File: src/rtl/spi_pkg.sv
// Shared definitions for the SPI read/write data paths: header layout and frame FSM encodings.
// The header is the sync byte in the top bits of the word and the payload length in the low 16 bits.
package spi_pkg;

  localparam logic [7:0] SYNC_BYTE_DEF = 8'hA5;

  localparam logic [0:0] ST_HUNT    = 1'b0;
  localparam logic [0:0] ST_PAYLOAD = 1'b1;

  localparam int HDR_SYNC_W  = 8;
  localparam int HDR_LEN_LSB = 0;
  localparam int HDR_LEN_W   = 16;

endpackage

File: src/rtl/sync_fifo.sv
// Generic single-clock FIFO: registered storage, combinational head read, one cycle write-to-empty-flag.
// A push into a full FIFO is accepted only when a pop happens in the same cycle.
module sync_fifo #(
  parameter int WIDTH = 33,
  parameter int DEPTH = 16
) (
  input  logic                       clk_i,
  input  logic                       rst_n,
  input  logic                       push,
  input  logic                       pop,
  input  logic [WIDTH-1:0]           din,
  output logic [WIDTH-1:0]           dout,
  output logic                       full,
  output logic                       empty,
  output logic [$clog2(DEPTH):0]     level
);

  localparam int AW = $clog2(DEPTH);

  logic [AW-1:0]    wr_ptr_q, wr_ptr_d;
  logic [AW-1:0]    rd_ptr_q, rd_ptr_d;
  logic [AW:0]      cnt_q, cnt_d;
  logic [WIDTH-1:0] mem_q [DEPTH];
  logic [WIDTH-1:0] mem_d [DEPTH];
  logic             push_ok;
  logic             pop_ok;

  assign full    = (cnt_q == (AW+1)'(DEPTH));
  assign empty   = (cnt_q == '0);
  assign level   = cnt_q;
  assign dout    = mem_q[rd_ptr_q];
  assign pop_ok  = pop & ~empty;
  assign push_ok = push & (~full | pop_ok);

  always_comb begin
    mem_d    = mem_q;
    wr_ptr_d = wr_ptr_q;
    rd_ptr_d = rd_ptr_q;
    cnt_d    = cnt_q;
    if (push_ok) begin
      mem_d[wr_ptr_q] = din;
      wr_ptr_d        = wr_ptr_q + AW'(1);
    end
    if (pop_ok) begin
      rd_ptr_d = rd_ptr_q + AW'(1);
    end
    if (push_ok && !pop_ok) begin
      cnt_d = cnt_q + (AW+1)'(1);
    end else if (!push_ok && pop_ok) begin
      cnt_d = cnt_q - (AW+1)'(1);
    end
  end

  always_ff @(posedge clk_i or negedge rst_n) begin
    if (!rst_n) begin
      wr_ptr_q <= '0;
      rd_ptr_q <= '0;
      cnt_q    <= '0;
    end else begin
      wr_ptr_q <= wr_ptr_d;
      rd_ptr_q <= rd_ptr_d;
      cnt_q    <= cnt_d;
    end
  end

  // Storage needs no reset: entries are only visible once counted in cnt_q.
  always_ff @(posedge clk_i) begin
    mem_q <= mem_d;
  end

endmodule

File: src/rtl/spi_rx_frame_buffer.sv
// Frame hunter and payload buffer behind the SPI read path; payload reaches m_tvalid_o one cycle after its strobe.
// Sink backpressure fills the FIFO, rd_req_o drops once headroom runs out, words arriving on a full FIFO are dropped.
module spi_rx_frame_buffer
  import spi_pkg::*;
#(
  parameter int         DATA_WIDTH = 32,
  parameter int         FIFO_DEPTH = 16,
  parameter int         HEADROOM   = 4,
  parameter logic [7:0] SYNC_BYTE  = SYNC_BYTE_DEF
) (
  input  logic                          clk_i,
  input  logic                          rst_n,
  input  logic                          enable_i,
  input  logic                          clr_i,
  input  logic [DATA_WIDTH-1:0]         sdi_data_i,
  input  logic                          sdi_valid_i,
  output logic                          rd_req_o,
  output logic [DATA_WIDTH-1:0]         m_tdata_o,
  output logic                          m_tvalid_o,
  output logic                          m_tlast_o,
  input  logic                          m_tready_i,
  output logic [$clog2(FIFO_DEPTH):0]   fifo_level_o,
  output logic [15:0]                   frame_cnt_o,
  output logic [15:0]                   sync_err_cnt_o,
  output logic                          ovf_o
);

  localparam int LW = $clog2(FIFO_DEPTH) + 1;

  logic [0:0]            state_q, state_d;
  logic [HDR_LEN_W-1:0]  rem_q, rem_d;
  logic [15:0]           frame_cnt_q, frame_cnt_d;
  logic [15:0]           sync_err_q, sync_err_d;
  logic                  ovf_q, ovf_d;
  logic                  rd_req_q, rd_req_d;

  logic                  evt;
  logic                  is_hdr;
  logic [HDR_LEN_W-1:0]  hdr_len;
  logic                  fifo_push, fifo_last, fifo_pop;
  logic                  fifo_full, fifo_empty, push_ok;
  logic [DATA_WIDTH:0]   fifo_dout;
  logic [LW-1:0]         level, level_next;
  logic                  unused_hdr_bits;

  assign evt     = sdi_valid_i & enable_i;
  assign is_hdr  = (sdi_data_i[DATA_WIDTH-1 -: HDR_SYNC_W] == SYNC_BYTE);
  assign hdr_len = sdi_data_i[HDR_LEN_LSB +: HDR_LEN_W];
  assign unused_hdr_bits = ^sdi_data_i[DATA_WIDTH-HDR_SYNC_W-1 : HDR_LEN_LSB+HDR_LEN_W];

  always_comb begin
    state_d     = state_q;
    rem_d       = rem_q;
    frame_cnt_d = frame_cnt_q;
    sync_err_d  = sync_err_q;
    ovf_d       = ovf_q;
    fifo_push   = 1'b0;
    fifo_last   = 1'b0;
    if (evt) begin
      if (state_q == ST_HUNT) begin
        if (is_hdr) begin
          frame_cnt_d = frame_cnt_q + 16'd1;
          if (hdr_len != '0) begin
            state_d = ST_PAYLOAD;
            rem_d   = hdr_len;
          end
        end else if (sync_err_q != 16'hFFFF) begin
          sync_err_d = sync_err_q + 16'd1;
        end
      end else begin
        fifo_push = 1'b1;
        fifo_last = (rem_q == HDR_LEN_W'(1));
        rem_d     = rem_q - HDR_LEN_W'(1);
        if (rem_q == HDR_LEN_W'(1)) begin
          state_d = ST_HUNT;
        end
      end
    end
    // A dropped payload word still consumes its slot in the frame, keeping alignment.
    if (fifo_push && fifo_full && !fifo_pop) begin
      ovf_d = 1'b1;
    end
    if (clr_i) begin
      frame_cnt_d = '0;
      sync_err_d  = '0;
      ovf_d       = 1'b0;
    end
  end

  assign fifo_pop   = m_tvalid_o & m_tready_i;
  assign push_ok    = fifo_push & (~fifo_full | fifo_pop);
  assign level_next = level + LW'(push_ok) - LW'(fifo_pop);
  assign rd_req_d   = enable_i & ((FIFO_DEPTH - int'(level_next)) >= HEADROOM);

  always_ff @(posedge clk_i or negedge rst_n) begin
    if (!rst_n) begin
      state_q     <= ST_HUNT;
      rem_q       <= '0;
      frame_cnt_q <= '0;
      sync_err_q  <= '0;
      ovf_q       <= 1'b0;
      rd_req_q    <= 1'b0;
    end else begin
      state_q     <= state_d;
      rem_q       <= rem_d;
      frame_cnt_q <= frame_cnt_d;
      sync_err_q  <= sync_err_d;
      ovf_q       <= ovf_d;
      rd_req_q    <= rd_req_d;
    end
  end

  sync_fifo #(
    .WIDTH (DATA_WIDTH + 1),
    .DEPTH (FIFO_DEPTH)
  ) u_fifo (
    .clk_i (clk_i),
    .rst_n (rst_n),
    .push  (fifo_push),
    .pop   (fifo_pop),
    .din   ({fifo_last, sdi_data_i}),
    .dout  (fifo_dout),
    .full  (fifo_full),
    .empty (fifo_empty),
    .level (level)
  );

  // Head storage is not reset, so mask it while empty to keep outputs at zero.
  assign m_tvalid_o     = ~fifo_empty;
  assign m_tdata_o      = fifo_empty ? '0 : fifo_dout[DATA_WIDTH-1:0];
  assign m_tlast_o      = ~fifo_empty & fifo_dout[DATA_WIDTH];
  assign fifo_level_o   = level;
  assign frame_cnt_o    = frame_cnt_q;
  assign sync_err_cnt_o = sync_err_q;
  assign ovf_o          = ovf_q;
  assign rd_req_o       = rd_req_q;

endmodule
File: config.mk
export PLATFORM = ihp-sg13g2
export DESIGN_NAME = spi_rx_frame_buffer
export DESIGN_NICKNAME = d
export VERILOG_FILES = /design/src/rtl/spi_pkg.sv /design/src/rtl/sync_fifo.sv /design/src/rtl/spi_rx_frame_buffer.sv
export SDC_FILE = /design/constraint.sdc
export NUM_CORES = 1
export LEC_CHECK = 0
export BUFFER_PORTS_ARGS = -buffer_cell sg13g2_buf_2
export CELL_PAD_IN_SITES_DETAIL_PLACEMENT = 1
export CELL_PAD_IN_SITES_GLOBAL_PLACEMENT = 1
export CORE_AREA = 18 18 427 308
export DETAILED_ROUTE_END_ITERATION = 16
export DIE_AREA = 0 0 445 326
export PLACE_DENSITY_LB_ADDON = 0.1
export RECOVER_POWER = 100
export SYNTH_ARGS = -nofsm -noshare
export SYNTH_HDL_FRONTEND = slang
export SYNTH_HIERARCHICAL = 1
export SYNTH_SLANG_ARGS = --single-unit
File: constraint.sdc
create_clock -name clk_i -period 1.9 [get_ports clk_i]
set_clock_uncertainty 0.2 [all_clocks]
set_input_delay 0 -clock clk_i [delete_from_list [all_inputs] [get_ports clk_i]]
set_output_delay 0 -clock clk_i [all_outputs]
set_load 0.02 [all_outputs]
==> results.py, run 1 <==
metrics = {
    "sta": {
        "hold_ws_ns": 0.0734,
        "worst_slew_pin_slew_ns": 0.401,
        "fanout_violations": 1,
        "slew_violations": 0,
        "max-slew-margin-rel_pct": 84.0,
        "setup_ws_ns": 0.00836,
        "setup_tns_ns": 0,
        "finalCriticalPeriod_ns": 1.89,
        "final_hold_viol_count": 0,
        "rsz0062_at_grt": "yes",
        "fmax_mhz": 529,
        "post-route-period-util_pct": 99.6,
        "setup_viol": 0,
    },
    "yosys": {
        "synth_comb_area_leader": "multiplexers",
        "yosys.area_share.simple_pct": 6.53,
        "synth.distinct_cells": 41,
        "yosysTopAreaCell": "dfrbpq_1",
        "yosys_warnings": 4,
        "synth_compound_area_share_pct": 4.65,
        "ys_seq_elements": 592,
        "synthesis.area_mm2": 0.0536,
        "avgSynthCellArea_um2": 25.1,
        "ys_seq_area_share_pct": 54.1,
        "synth_cells": 2139,
        "synth_mux_area_share_pct": 25.1,
        "synth-xor-area-share_pct": 0.975,
        "synth_top_area_share_pct": 54.1,
        "synth.area.top_cells": "dfrbpq_1 54%, mux2_1 18%, mux4_1 7.0%",
    },
    "placed_design": {
        "dpl_cell_area_mm2": 0.0575,
        "dp_hpwl_um": 83500,
        "dp_slack_ns": -0.314,
        "io_buffers": 110,
        "gp_congestion": 0.458,
    },
    "die": {
        "core_mm2": 0.117,
        "die_w_um": 445,
        "die_y_um": 326,
        "initial_utilization_pct": 45.7,
        "num_rows": 76,
        "tap_cells": 0,
        "num_io_pins": 111,
        "die_area_mm2": 0.145,
    },
    "clocking": {
        "cts_root_buf": "buf_16",
        "htreeDepth": 4,
        "path_clk_slew_ns": 0.03,
        "cts.sinks": 592,
        "cts_buffers": 91,
        "clk_latency_ns": 0.34,
        "cts_tree": "done",
        "clockBufferDepth": 3,
    },
    "min_path": {
        "hold_path_class": "input port to flop",
    },
    "pwr": {
        "ir_worst_vdd_v": 0.0109,
        "power_switching_mw": 7.73,
        "power.share.combinational_pct": 22.6,
        "p_int_mw": 29.5,
        "sw_frac_of_total_pct": 20.8,
        "seq_power_share_pct": 47.3,
        "p_clk_share_pct": 30.2,
        "p_leak_nw": 3470,
        "power_density_mw_per_mm2": 566,
    },
    "cells_and_area": {
        "n_antenna_cell": 0,
        "final_cell_mix": "584 x dfrbpq_1, 532 x mux2_1, 528 x tiehi",
        "drive_gt1_share_pct": 14.5,
        "finalInstanceArea_mm2": 0.0658,
        "layout_commonest_cell": "dfrbpq_1",
        "nets": 3167,
        "syn_to_final_growth_pct": 22.8,
    },
    "detailed_routing": {
        "wirelength_um": 115000,
        "drc": 0,
        "drt_iter0_drc": 777,
        "vias": 18800,
        "vias_per_cell": 6.01,
        "dr.pass1.iters": 5,
        "wirelength_metal2_um": 56900,
        "ant_nets": 0,
        "routedWlPerCell_um": 36.6,
        "metal3_length_um": 56200,
        "routed-wl-metal4_um": 1390,
    },
    "global_route": {
        "grt_remaining_overflow": 0,
        "grt_max_degree": 17,
        "grt_use_metal4_pct": 0.0944,
        "grt_pass1_wl_um": 168000,
        "grt_usage_pct": 10.0,
        "grt_util_metal2_pct": 22.1,
        "metal3_usage_pct": 18.3,
        "grt_pass1_vias": 21000,
        "grt_busiest_layer": "Metal2",
        "antenna_found_initial": 0,
    },
    "critical_path": {
        "cpMaxStageDelayCell": "dfrbpq_2",
        "path_max_fanout": 8,
        "start_kind": "flop",
        "worstPathRequired_ns": 1.91,
        "max_stage_delay_ns": 0.19,
        "path_class": "flop to flop",
        "worstPathArrival_ns": 1.90,
        "endpoint_kind": "flop",
        "cp_cell_sequence": "nor4_2 > nand2_1 > inv_2 > nand2b_1 > inv_2 > nor2b_2 > buf_2 > nand3_1 > buf_4 > buf_8 > nand3_1 > buf_2 > buf_16 > mux2_1",
    },
    "flow_run": {
        "drv_cap": 0,
    },
    "outcome": {
        "outcome": "complete, but fails checks",
        "violations": "fanout limit",
    },
}
sequential cells by signal (all words and copies together), names as in the netlist:
register / cells
frame_cnt_o: 16
ovf_o: 1
rd_req_o: 1
rem_q: 16
state_q: 1
sync_err_cnt_o: 16
u_fifo/level: 5
u_fifo/mem_q: 528
u_fifo/rd_ptr_q: 4
u_fifo/wr_ptr_q: 4
cell usage after synthesis, drive strengths merged:
cell	count
and3	5
or2	5
nand2	50
and4	8
mux4	99
nor2b	58
o21ai	66
xnor2	21
dfrbpq	592
xor2	15
nor4	18
a22oi	52
nand2b	55
inv	30
a21o	19
or3	3
nand4	25
or4	2
buf	231
nor2	49
nand3b	4
a221oi	19
nand3	30
and2	31
tiehi	1
mux2	533
a21oi	89
nor3	29
power by group through the flow:
stage | clock [mW] | combinational [mW] | sequential (mW)
6_report | 11.2 | 8.41 | 17.6
5_1_grt | 11.8 | 8.91 | 17.6
4_1_cts | 11.3 | 8.14 | 17.6
3_5_place_dp | 0 | 7.20 | 17.7
3_3_place_gp | 0 | 7.13 | 17.7
2_1_floorplan | 0 | 5.18 | 17.6
area by class of cell:
class | count | area [um^2]
Inverter | 30 | 200
Timing Repair Buffer | 601 | 8240
Tie cell | 528 | 3830
Fill cell | 6743 | 51600
Multi-Input combinational cell | 1285 | 20100
Clock buffer | 97 | 4400
Sequential cell | 592 | 29000
worst paths after layout:
path	startpoint	end	slack (ns)	cells after the start
max	u_fifo/level[3]	u_fifo/mem_q[520]	0.008	14
min	sdi_data_i[23]	u_fifo/mem_q[188]	0.07	3
max reg2reg	u_fifo/level[3]	u_fifo/mem_q[520]	0.008	14
min reg2reg	ovf_o	ovf_o	0.10	2
max in group asynchronous	rst_n	sync_err_cnt_o[15]	0.77	4
min in group asynchronous	rst_n	rem_q[15]	0.19	2
metrics by stage:
stage | utilization (%) | total power [mW] | cells
floorplan | - | 22.8 | 2666
global placement | 49.0 | 24.8 | 2882
detailed placement | 49.0 | 24.9 | 2882
CTS | 54.7 | 37.0 | 3096
global route | 56.1 | 38.3 | 3133
finish | 56.1 | 37.2 | 3133
worst max-delay path: cells and delay by family, from the launching register on:
family	cells	cell delay, ns
buffers and inverters	7	0.62
and+or+nand+nor	6	0.60
muxes	1	0.16
DFF	1	0.19
cell families after synthesis:
logic type | after synthesis
xor gates and xnor gates | 36
DFF | 592
other | 1
muxes | 632
buffers and inverters | 261
and+or+nand+nor | 372
AOI/OAI and AO/OA | 245
repair_timing:
item                       CTS  global route
pin swaps                   33            36
hold buffers                44             0
setup endpoints to repair  414           470
gates resized for setup    135           155
setup buffers               73            57
hold endpoints to repair   488             0
metal layers:
metal | vias to the layer above | part of all wire (%)
Metal2 | 8888 | 50
Metal1 | 9757 | -
Metal5 | - | 0.0087
Metal3 | 196 | 49
Metal4 | 3 | 1.2
No activity file was read; power rests on OpenSTA's default activity.
==> inputs of run 2 (changes only) <==
==> constraint.sdc (replaced) <==
create_clock -name clk_i -period 1.9 [get_ports clk_i]
set_clock_uncertainty 0.2 [all_clocks]
set_input_delay 0.285 -clock clk_i [delete_from_list [all_inputs] [get_ports clk_i]]
set_output_delay 0.285 -clock clk_i [all_outputs]
set_load 0.02 [all_outputs]
==> run 2 against run 1 <==
The flow finishes with violations (fanout limit, setup timing). Sequential share of layout area fell by 0.089 points. First-iteration DRC count decreased by 19%. Global-route usage hardly changed. Register-to-register slack worse by 0.14 ns. Final area is 0.19% higher. Via count increased by 0.12%. Hold slack got worse by 0.021 ns. Clock power about the same.
==> results.py, run 2 (same netlist as run 1, synthesis figures left out) <==
metrics = {
    "sta": {
        "fanout_violations": 1,
        "rsz0062_at_grt": "yes",
        "finalCriticalPeriod_ns": 2.03,
        "slew_violations": 0,
        "setup_tns_ns": -26.34,
        "setup_ws_ns": -0.130,
        "max-slew-margin-rel_pct": 84.9,
        "post-route-period-util_pct": 107,
        "final_hold_viol_count": 0,
        "setup_viol": 470,
        "worst_slew_pin_slew_ns": 0.379,
        "fmax_mhz": 493,
    },
    "critical_path": {
        "r2r-start": "u_fifo/level[2]",
        "path_class": "flop to flop",
        "crit_buf_inv": 6,
        "cpMaxStageDelayCell": "nor4_1",
        "max_stage_delay_ns": 0.25,
        "worstPathRequired_ns": 1.91,
        "path_depth": 13,
        "start_kind": "flop",
        "rr_worst_depth": 13,
        "crit_family": "simple AND/OR/NAND/NOR gates",
        "worstPathArrival_ns": 2.04,
        "crit_top_cell": "buf_1",
        "cp_cell_sequence": "nor4_1 > nand2_2 > inv_2 > nand2b_1 > inv_1 > nor2b_2 > nand3_1 > buf_1 > buf_1 > nand3b_1 > buf_8 > buf_1 > mux2_1",
        "endpoint_kind": "flop",
        "path_max_fanout": 7,
        "critPathLaunch": "u_fifo/level[2]",
    },
    "die": {
        "num_rows": 76,
        "initial_utilization_pct": 45.7,
        "core_mm2": 0.117,
        "num_io_pins": 111,
        "die_area_mm2": 0.145,
        "tap_cells": 0,
        "die_y_um": 326,
        "die_w_um": 445,
    },
    "detailed_routing": {
        "wirelength_um": 113000,
        "vias": 18900,
        "ant_nets": 0,
        "dr.pass1.iters": 5,
        "drc": 0,
        "routedWlPerCell_um": 36.5,
        "drt_iter0_drc": 632,
        "vias_per_cell": 6.06,
    },
    "placed_design": {
        "dp_slack_ns": -0.212,
        "dp_cells": 2900,
        "dp_hpwl_um": 83100,
        "gp_congestion": 0.456,
        "io_buffers": 110,
    },
    "outcome": {
        "violations": "fanout limit, setup timing",
        "outcome": "complete, but fails checks",
    },
    "min_path": {
        "min_from": "sdi_data_i[10]",
        "hold_depth": 2,
        "hold_path_class": "input port to flop",
    },
    "clocking": {
        "cts.sinks": 592,
        "clockBufferDepth": 3,
        "cts_root_buf": "buf_16",
        "path_clk_slew_ns": 0.02,
        "cts_buffers": 91,
        "htreeDepth": 4,
        "clk_latency_ns": 0.33,
        "cts_tree": "done",
    },
    "global_route": {
        "grt_pass1_wl_um": 168000,
        "grt_usage_pct": 10.0,
        "grt_pass1_vias": 21000,
        "grt_remaining_overflow": 0,
        "grt_max_degree": 17,
        "antenna_found_initial": 0,
    },
    "cells_and_area": {
        "syn_to_final_growth_pct": 23.0,
        "regMostFlops": "u_fifo/mem_q",
        "drive_gt1_share_pct": 15.3,
        "layout_commonest_cell": "dfrbpq_1",
        "layoutNonFillerInstCount": 3111,
        "fillers": 6703,
        "final_cell_mix": "586 x dfrbpq_1, 532 x mux2_1, 528 x tiehi",
        "nets": 3145,
        "n_antenna_cell": 0,
        "largest_reg_flops": 528,
    },
    "pwr": {
        "power_density_mw_per_mm2": 589,
        "p_leak_nw": 3480,
        "ir_worst_vdd_v": 0.00676,
    },
    "flow_run": {
        "drv_cap": 0,
    },
}
## run 2: worst register-to-register path, stage by stage, from the launching register on
cell	delay (ns)
dfrbpq_1	0.19
nor4_1	0.25
nand2_2	0.11
inv_2	0.04
nand2b_1	0.08
inv_1	0.06
nor2b_2	0.07
nand3_1	0.09
buf_1	0.16
buf_1	0.14
nand3b_1	0.12
buf_8	0.13
buf_1	0.11
mux2_1	0.17
## run 2: layout make-up
| class | count | area [um^2] | share of cell area, % |
|---|---|---|---|
| clock buffer | 97 | 4400 | 6.67 |
| timing repair buffer | 579 | 8300 | 12.6 |
| sequential | 592 | 29000 | 44.0 |
| tie | 528 | 3830 | 5.81 |
| inverter | 30 | 212 | 0.322 |
| multi-input combinational | 1285 | 20200 | 30.6 |
## run 2: path summary, 6_finish.rpt
check	to	slack, ns
min reg2reg	ovf_o	0.10
max reg2reg	u_fifo/mem_q[247]	-0.13
min in group asynchronous	sync_err_cnt_o[3]	0.46
max	u_fifo/mem_q[247]	-0.13
min	u_fifo/mem_q[109]	0.05
max in group asynchronous	rem_q[6]	0.43
## run 2: what timing repair did
item                                    in CTS  in global routing
hold endpoints to repair                    61                  1
cloned                                       0                  0
endpoints found under the setup margin     108                424
setup buffers                               35                 56
gates resized for setup                    176                109
pin swaps                                   39                 51
hold buffers                                24                  1
## run 2: stage by stage
step           util (%)  area, um^2  hold WS (ns)  power (mW)
5_1_grt            56.2       65900       0.00197        39.9
2_1_floorplan         -       57400        0.0698        22.8
6_report           56.2       65900        0.0523        38.8
3_5_place_dp       49.6       58200        0.0966        25.2
3_3_place_gp       49.6       58200        0.0851        25.1
4_1_cts            55.1       64700    0.00000377        38.0
## run 2: metal layers
layer / track usage [%] / routed length [um] / up-vias
Metal2: 22.1 / 57000 / 9015
Metal3: 18.2 / 55600 / 149
Metal1: - / - / 9703
Metal4: 0.00572 / 789 / 0
Metal5: 0 / 0 / -
## run 2: where the power goes
group | internal (mW) | switching [mW]
Sequential | 17.4 | 0.208
Clock | 7.41 | 3.86
Combinational | 6.01 | 3.94
Total | 30.8 | 8.01
==> inputs of run 3 (changes only) <==
- TNS_END_PERCENT: default -> 10
==> run 3 against run 2 <==
The run still ends with fanout limit, setup timing unresolved. Sequential power hardly changed. Utilization is 0.33 points lower. Cell count is 1.2% lower. Count of clock-buffer cells in the layout stayed put. Final area is 0.59% lower. Combinational power is 3.5% lower. Hold slack better by 0.00063 ns. Critical path type is now flop to primary output. Largest cell class unchanged.
==> results.py, run 3 (same netlist as run 1, synthesis figures left out) <==
metrics = {
    "outcome": {
        "outcome": "complete, but fails checks",
        "violations": "fanout limit, setup timing",
    },
    "flow_run": {
        "drv_cap": 0,
    },
    "pwr": {
        "seq_power_share_pct": 45.7,
        "sw_frac_of_total_pct": 20.7,
        "p_int_mw": 30.5,
        "p_clk_share_pct": 29.3,
        "p_leak_nw": 3510,
        "power_switching_mw": 7.94,
        "ir_worst_vdd_v": 0.00638,
        "power_density_mw_per_mm2": 587,
        "power.share.combinational_pct": 25.0,
    },
    "sta": {
        "final_hold_viol_count": 0,
        "finalCriticalPeriod_ns": 2.03,
        "setup_ws_ns": -0.132,
        "rsz0062_at_grt": "yes",
        "fmax_mhz": 492,
        "setup_tns_ns": -19.95,
        "fanout_violations": 1,
        "worst_slew_pin_slew_ns": 0.547,
        "max-slew-margin-rel_pct": 78.2,
        "post-route-period-util_pct": 107,
        "setup_viol": 420,
        "slew_violations": 0,
    },
    "die": {
        "core_mm2": 0.117,
        "die_w_um": 445,
        "initial_utilization_pct": 45.7,
        "die_y_um": 326,
        "num_rows": 76,
        "num_io_pins": 111,
        "die_area_mm2": 0.145,
        "tap_cells": 0,
    },
    "clocking": {
        "cts.sinks": 592,
        "cts_root_buf": "buf_16",
        "clockBufferDepth": 3,
        "path_clk_slew_ns": 0.03,
        "clk_latency_ns": 0.33,
        "cts_tree": "done",
        "htreeDepth": 4,
        "cts_buffers": 91,
    },
    "detailed_routing": {
        "vias": 18600,
        "drt_iter0_drc": 630,
        "drc": 0,
        "wirelength_um": 113000,
        "top_layer": "Metal5",
        "metal3_length_um": 55400,
        "vias_per_cell": 6.05,
        "dr.pass1.iters": 4,
        "wirelength_metal2_um": 56100,
        "routed-wl-metal4_um": 1070,
        "routedWlPerCell_um": 36.6,
        "ant_nets": 0,
    },
    "cells_and_area": {
        "final_cell_mix": "585 x dfrbpq_1, 532 x mux2_1, 528 x tiehi",
        "layout_commonest_cell": "dfrbpq_1",
        "regMostFlops": "u_fifo/mem_q",
        "seq_area_mm2": 0.0290,
        "drive_gt1_share_pct": 15.4,
        "syn_to_final_growth_pct": 22.3,
        "fillers": 6698,
        "nets": 3109,
        "layoutNonFillerInstCount": 3075,
        "n_antenna_cell": 0,
        "largest_reg_flops": 528,
        "multi_input_comb_area_mm2": 0.0202,
    },
    "critical_path": {
        "start_kind": "flop",
        "endpoint_kind": "primary output",
        "worstPathRequired_ns": 1.41,
        "path_max_fanout": 7,
        "worstPathArrival_ns": 1.55,
        "path_class": "flop to primary output",
    },
    "placed_design": {
        "io_buffers": 110,
        "dp_cells": 2900,
        "dp_hpwl_um": 83100,
        "gp_congestion": 0.456,
    },
    "global_route": {
        "grt_max_degree": 17,
        "grt_pass1_vias": 20900,
        "grt_pass1_wl_um": 167000,
        "antenna_found_initial": 0,
        "grt_usage_pct": 9.94,
        "grt_remaining_overflow": 0,
    },
    "min_path": {
        "hold_path_class": "input port to flop",
    },
}
-- run 3: changes by cell type in the layout (fill, tap and decap cells not counted), moves of 2 or more --
| cell | change |
|---|---|
| nor2b_1 | +2 |
| nor4_1 | -2 |
| buf_8 | -7 |
| nor4_2 | +2 |
| nor2b_2 | -2 |
| buf_1 | -32 |
| buf_2 | +4 |
-- run 3: layer usage --
metal   vias up  global-route usage [%]
Metal1     9622                       -
Metal2     8837                    21.8
Metal3      142                    18.1
Metal5        -                       0
Metal4        2                 0.00572
-- run 3: critical path: stages, from the launching register on --
cell and delay (ns):
dfrbpq_1 0.18, buf_8 0.12, buf_16 0.09, buf_16 0.07, buf_16 0.07, nand2b_1 0.05
o21ai_1 0.06, a221oi_1 0.21, a21o_1 0.15, nor2b_2 0.11, buf_8 0.09
-- run 3: what timing repair did --
| item | in CTS | in global routing |
|---|---|---|
| setup buffers | 15 | 38 |
| pin swaps | 27 | 48 |
| endpoints found under the setup margin | 108 | 478 |
| endpoints found under the hold margin | 61 | 1 |
| hold buffers | 24 | 1 |
| resized for setup | 144 | 142 |
-- run 3: layout make-up --
| type | count | area share, % |
|---|---|---|
| Inverter | 30 | 0.313 |
| Sequential cell | 592 | 44.3 |
| Multi-Input combinational cell | 1285 | 30.8 |
| Timing Repair Buffer | 543 | 12.0 |
| Clock buffer | 97 | 6.71 |
| Tie cell | 528 | 5.85 |
-- run 3: power by group through the flow --
| stage | registers [mW] | clock network (mW) | logic (mW) |
|---|---|---|---|
| 6_report | 17.6 | 11.3 | 9.60 |
| 3_3_place_gp | 17.7 | 0 | 7.41 |
| 3_5_place_dp | 17.7 | 0 | 7.47 |
| 5_1_grt | 17.6 | 11.8 | 10.1 |
| 2_1_floorplan | 17.6 | 0 | 5.18 |
| 4_1_cts | 17.6 | 11.3 | 8.61 |
-- run 3: path summary, 6_finish.rpt --
check / slack [ns] / cells after the start / to / startpoint
worst min register to register: 0.10 / 2 / ovf_o / ovf_o
min in group asynchronous: 0.46 / 2 / sync_err_cnt_o[3] / rst_n
worst max register to register: -0.12 / 13 / u_fifo/mem_q[387] / u_fifo/level[2]
worst min-delay path: 0.05 / 2 / u_fifo/mem_q[109] / sdi_data_i[10]
worst max-delay path: -0.13 / 10 / m_tdata_o[8] / u_fifo/rd_ptr_q[2]
max in group asynchronous: 0.42 / 4 / rem_q[6] / rst_n
-- run 3: stage by stage --
step | util, % | total power [mW] | hold WS (ns) | setup WS, ns | area [um^2]
after global placement | 49.6 | 25.1 | 0.0851 | -0.176 | 58200
final | 55.8 | 38.4 | 0.0530 | -0.132 | 65500
after floorplan | - | 22.8 | 0.0698 | 0.0100 | 57400
after detailed placement | 49.6 | 25.2 | 0.0966 | -0.212 | 58200
after CTS | 54.7 | 37.5 | 0.00000255 | -0.215 | 64100
after global routing | 55.8 | 39.5 | 0.00197 | -0.291 | 65500
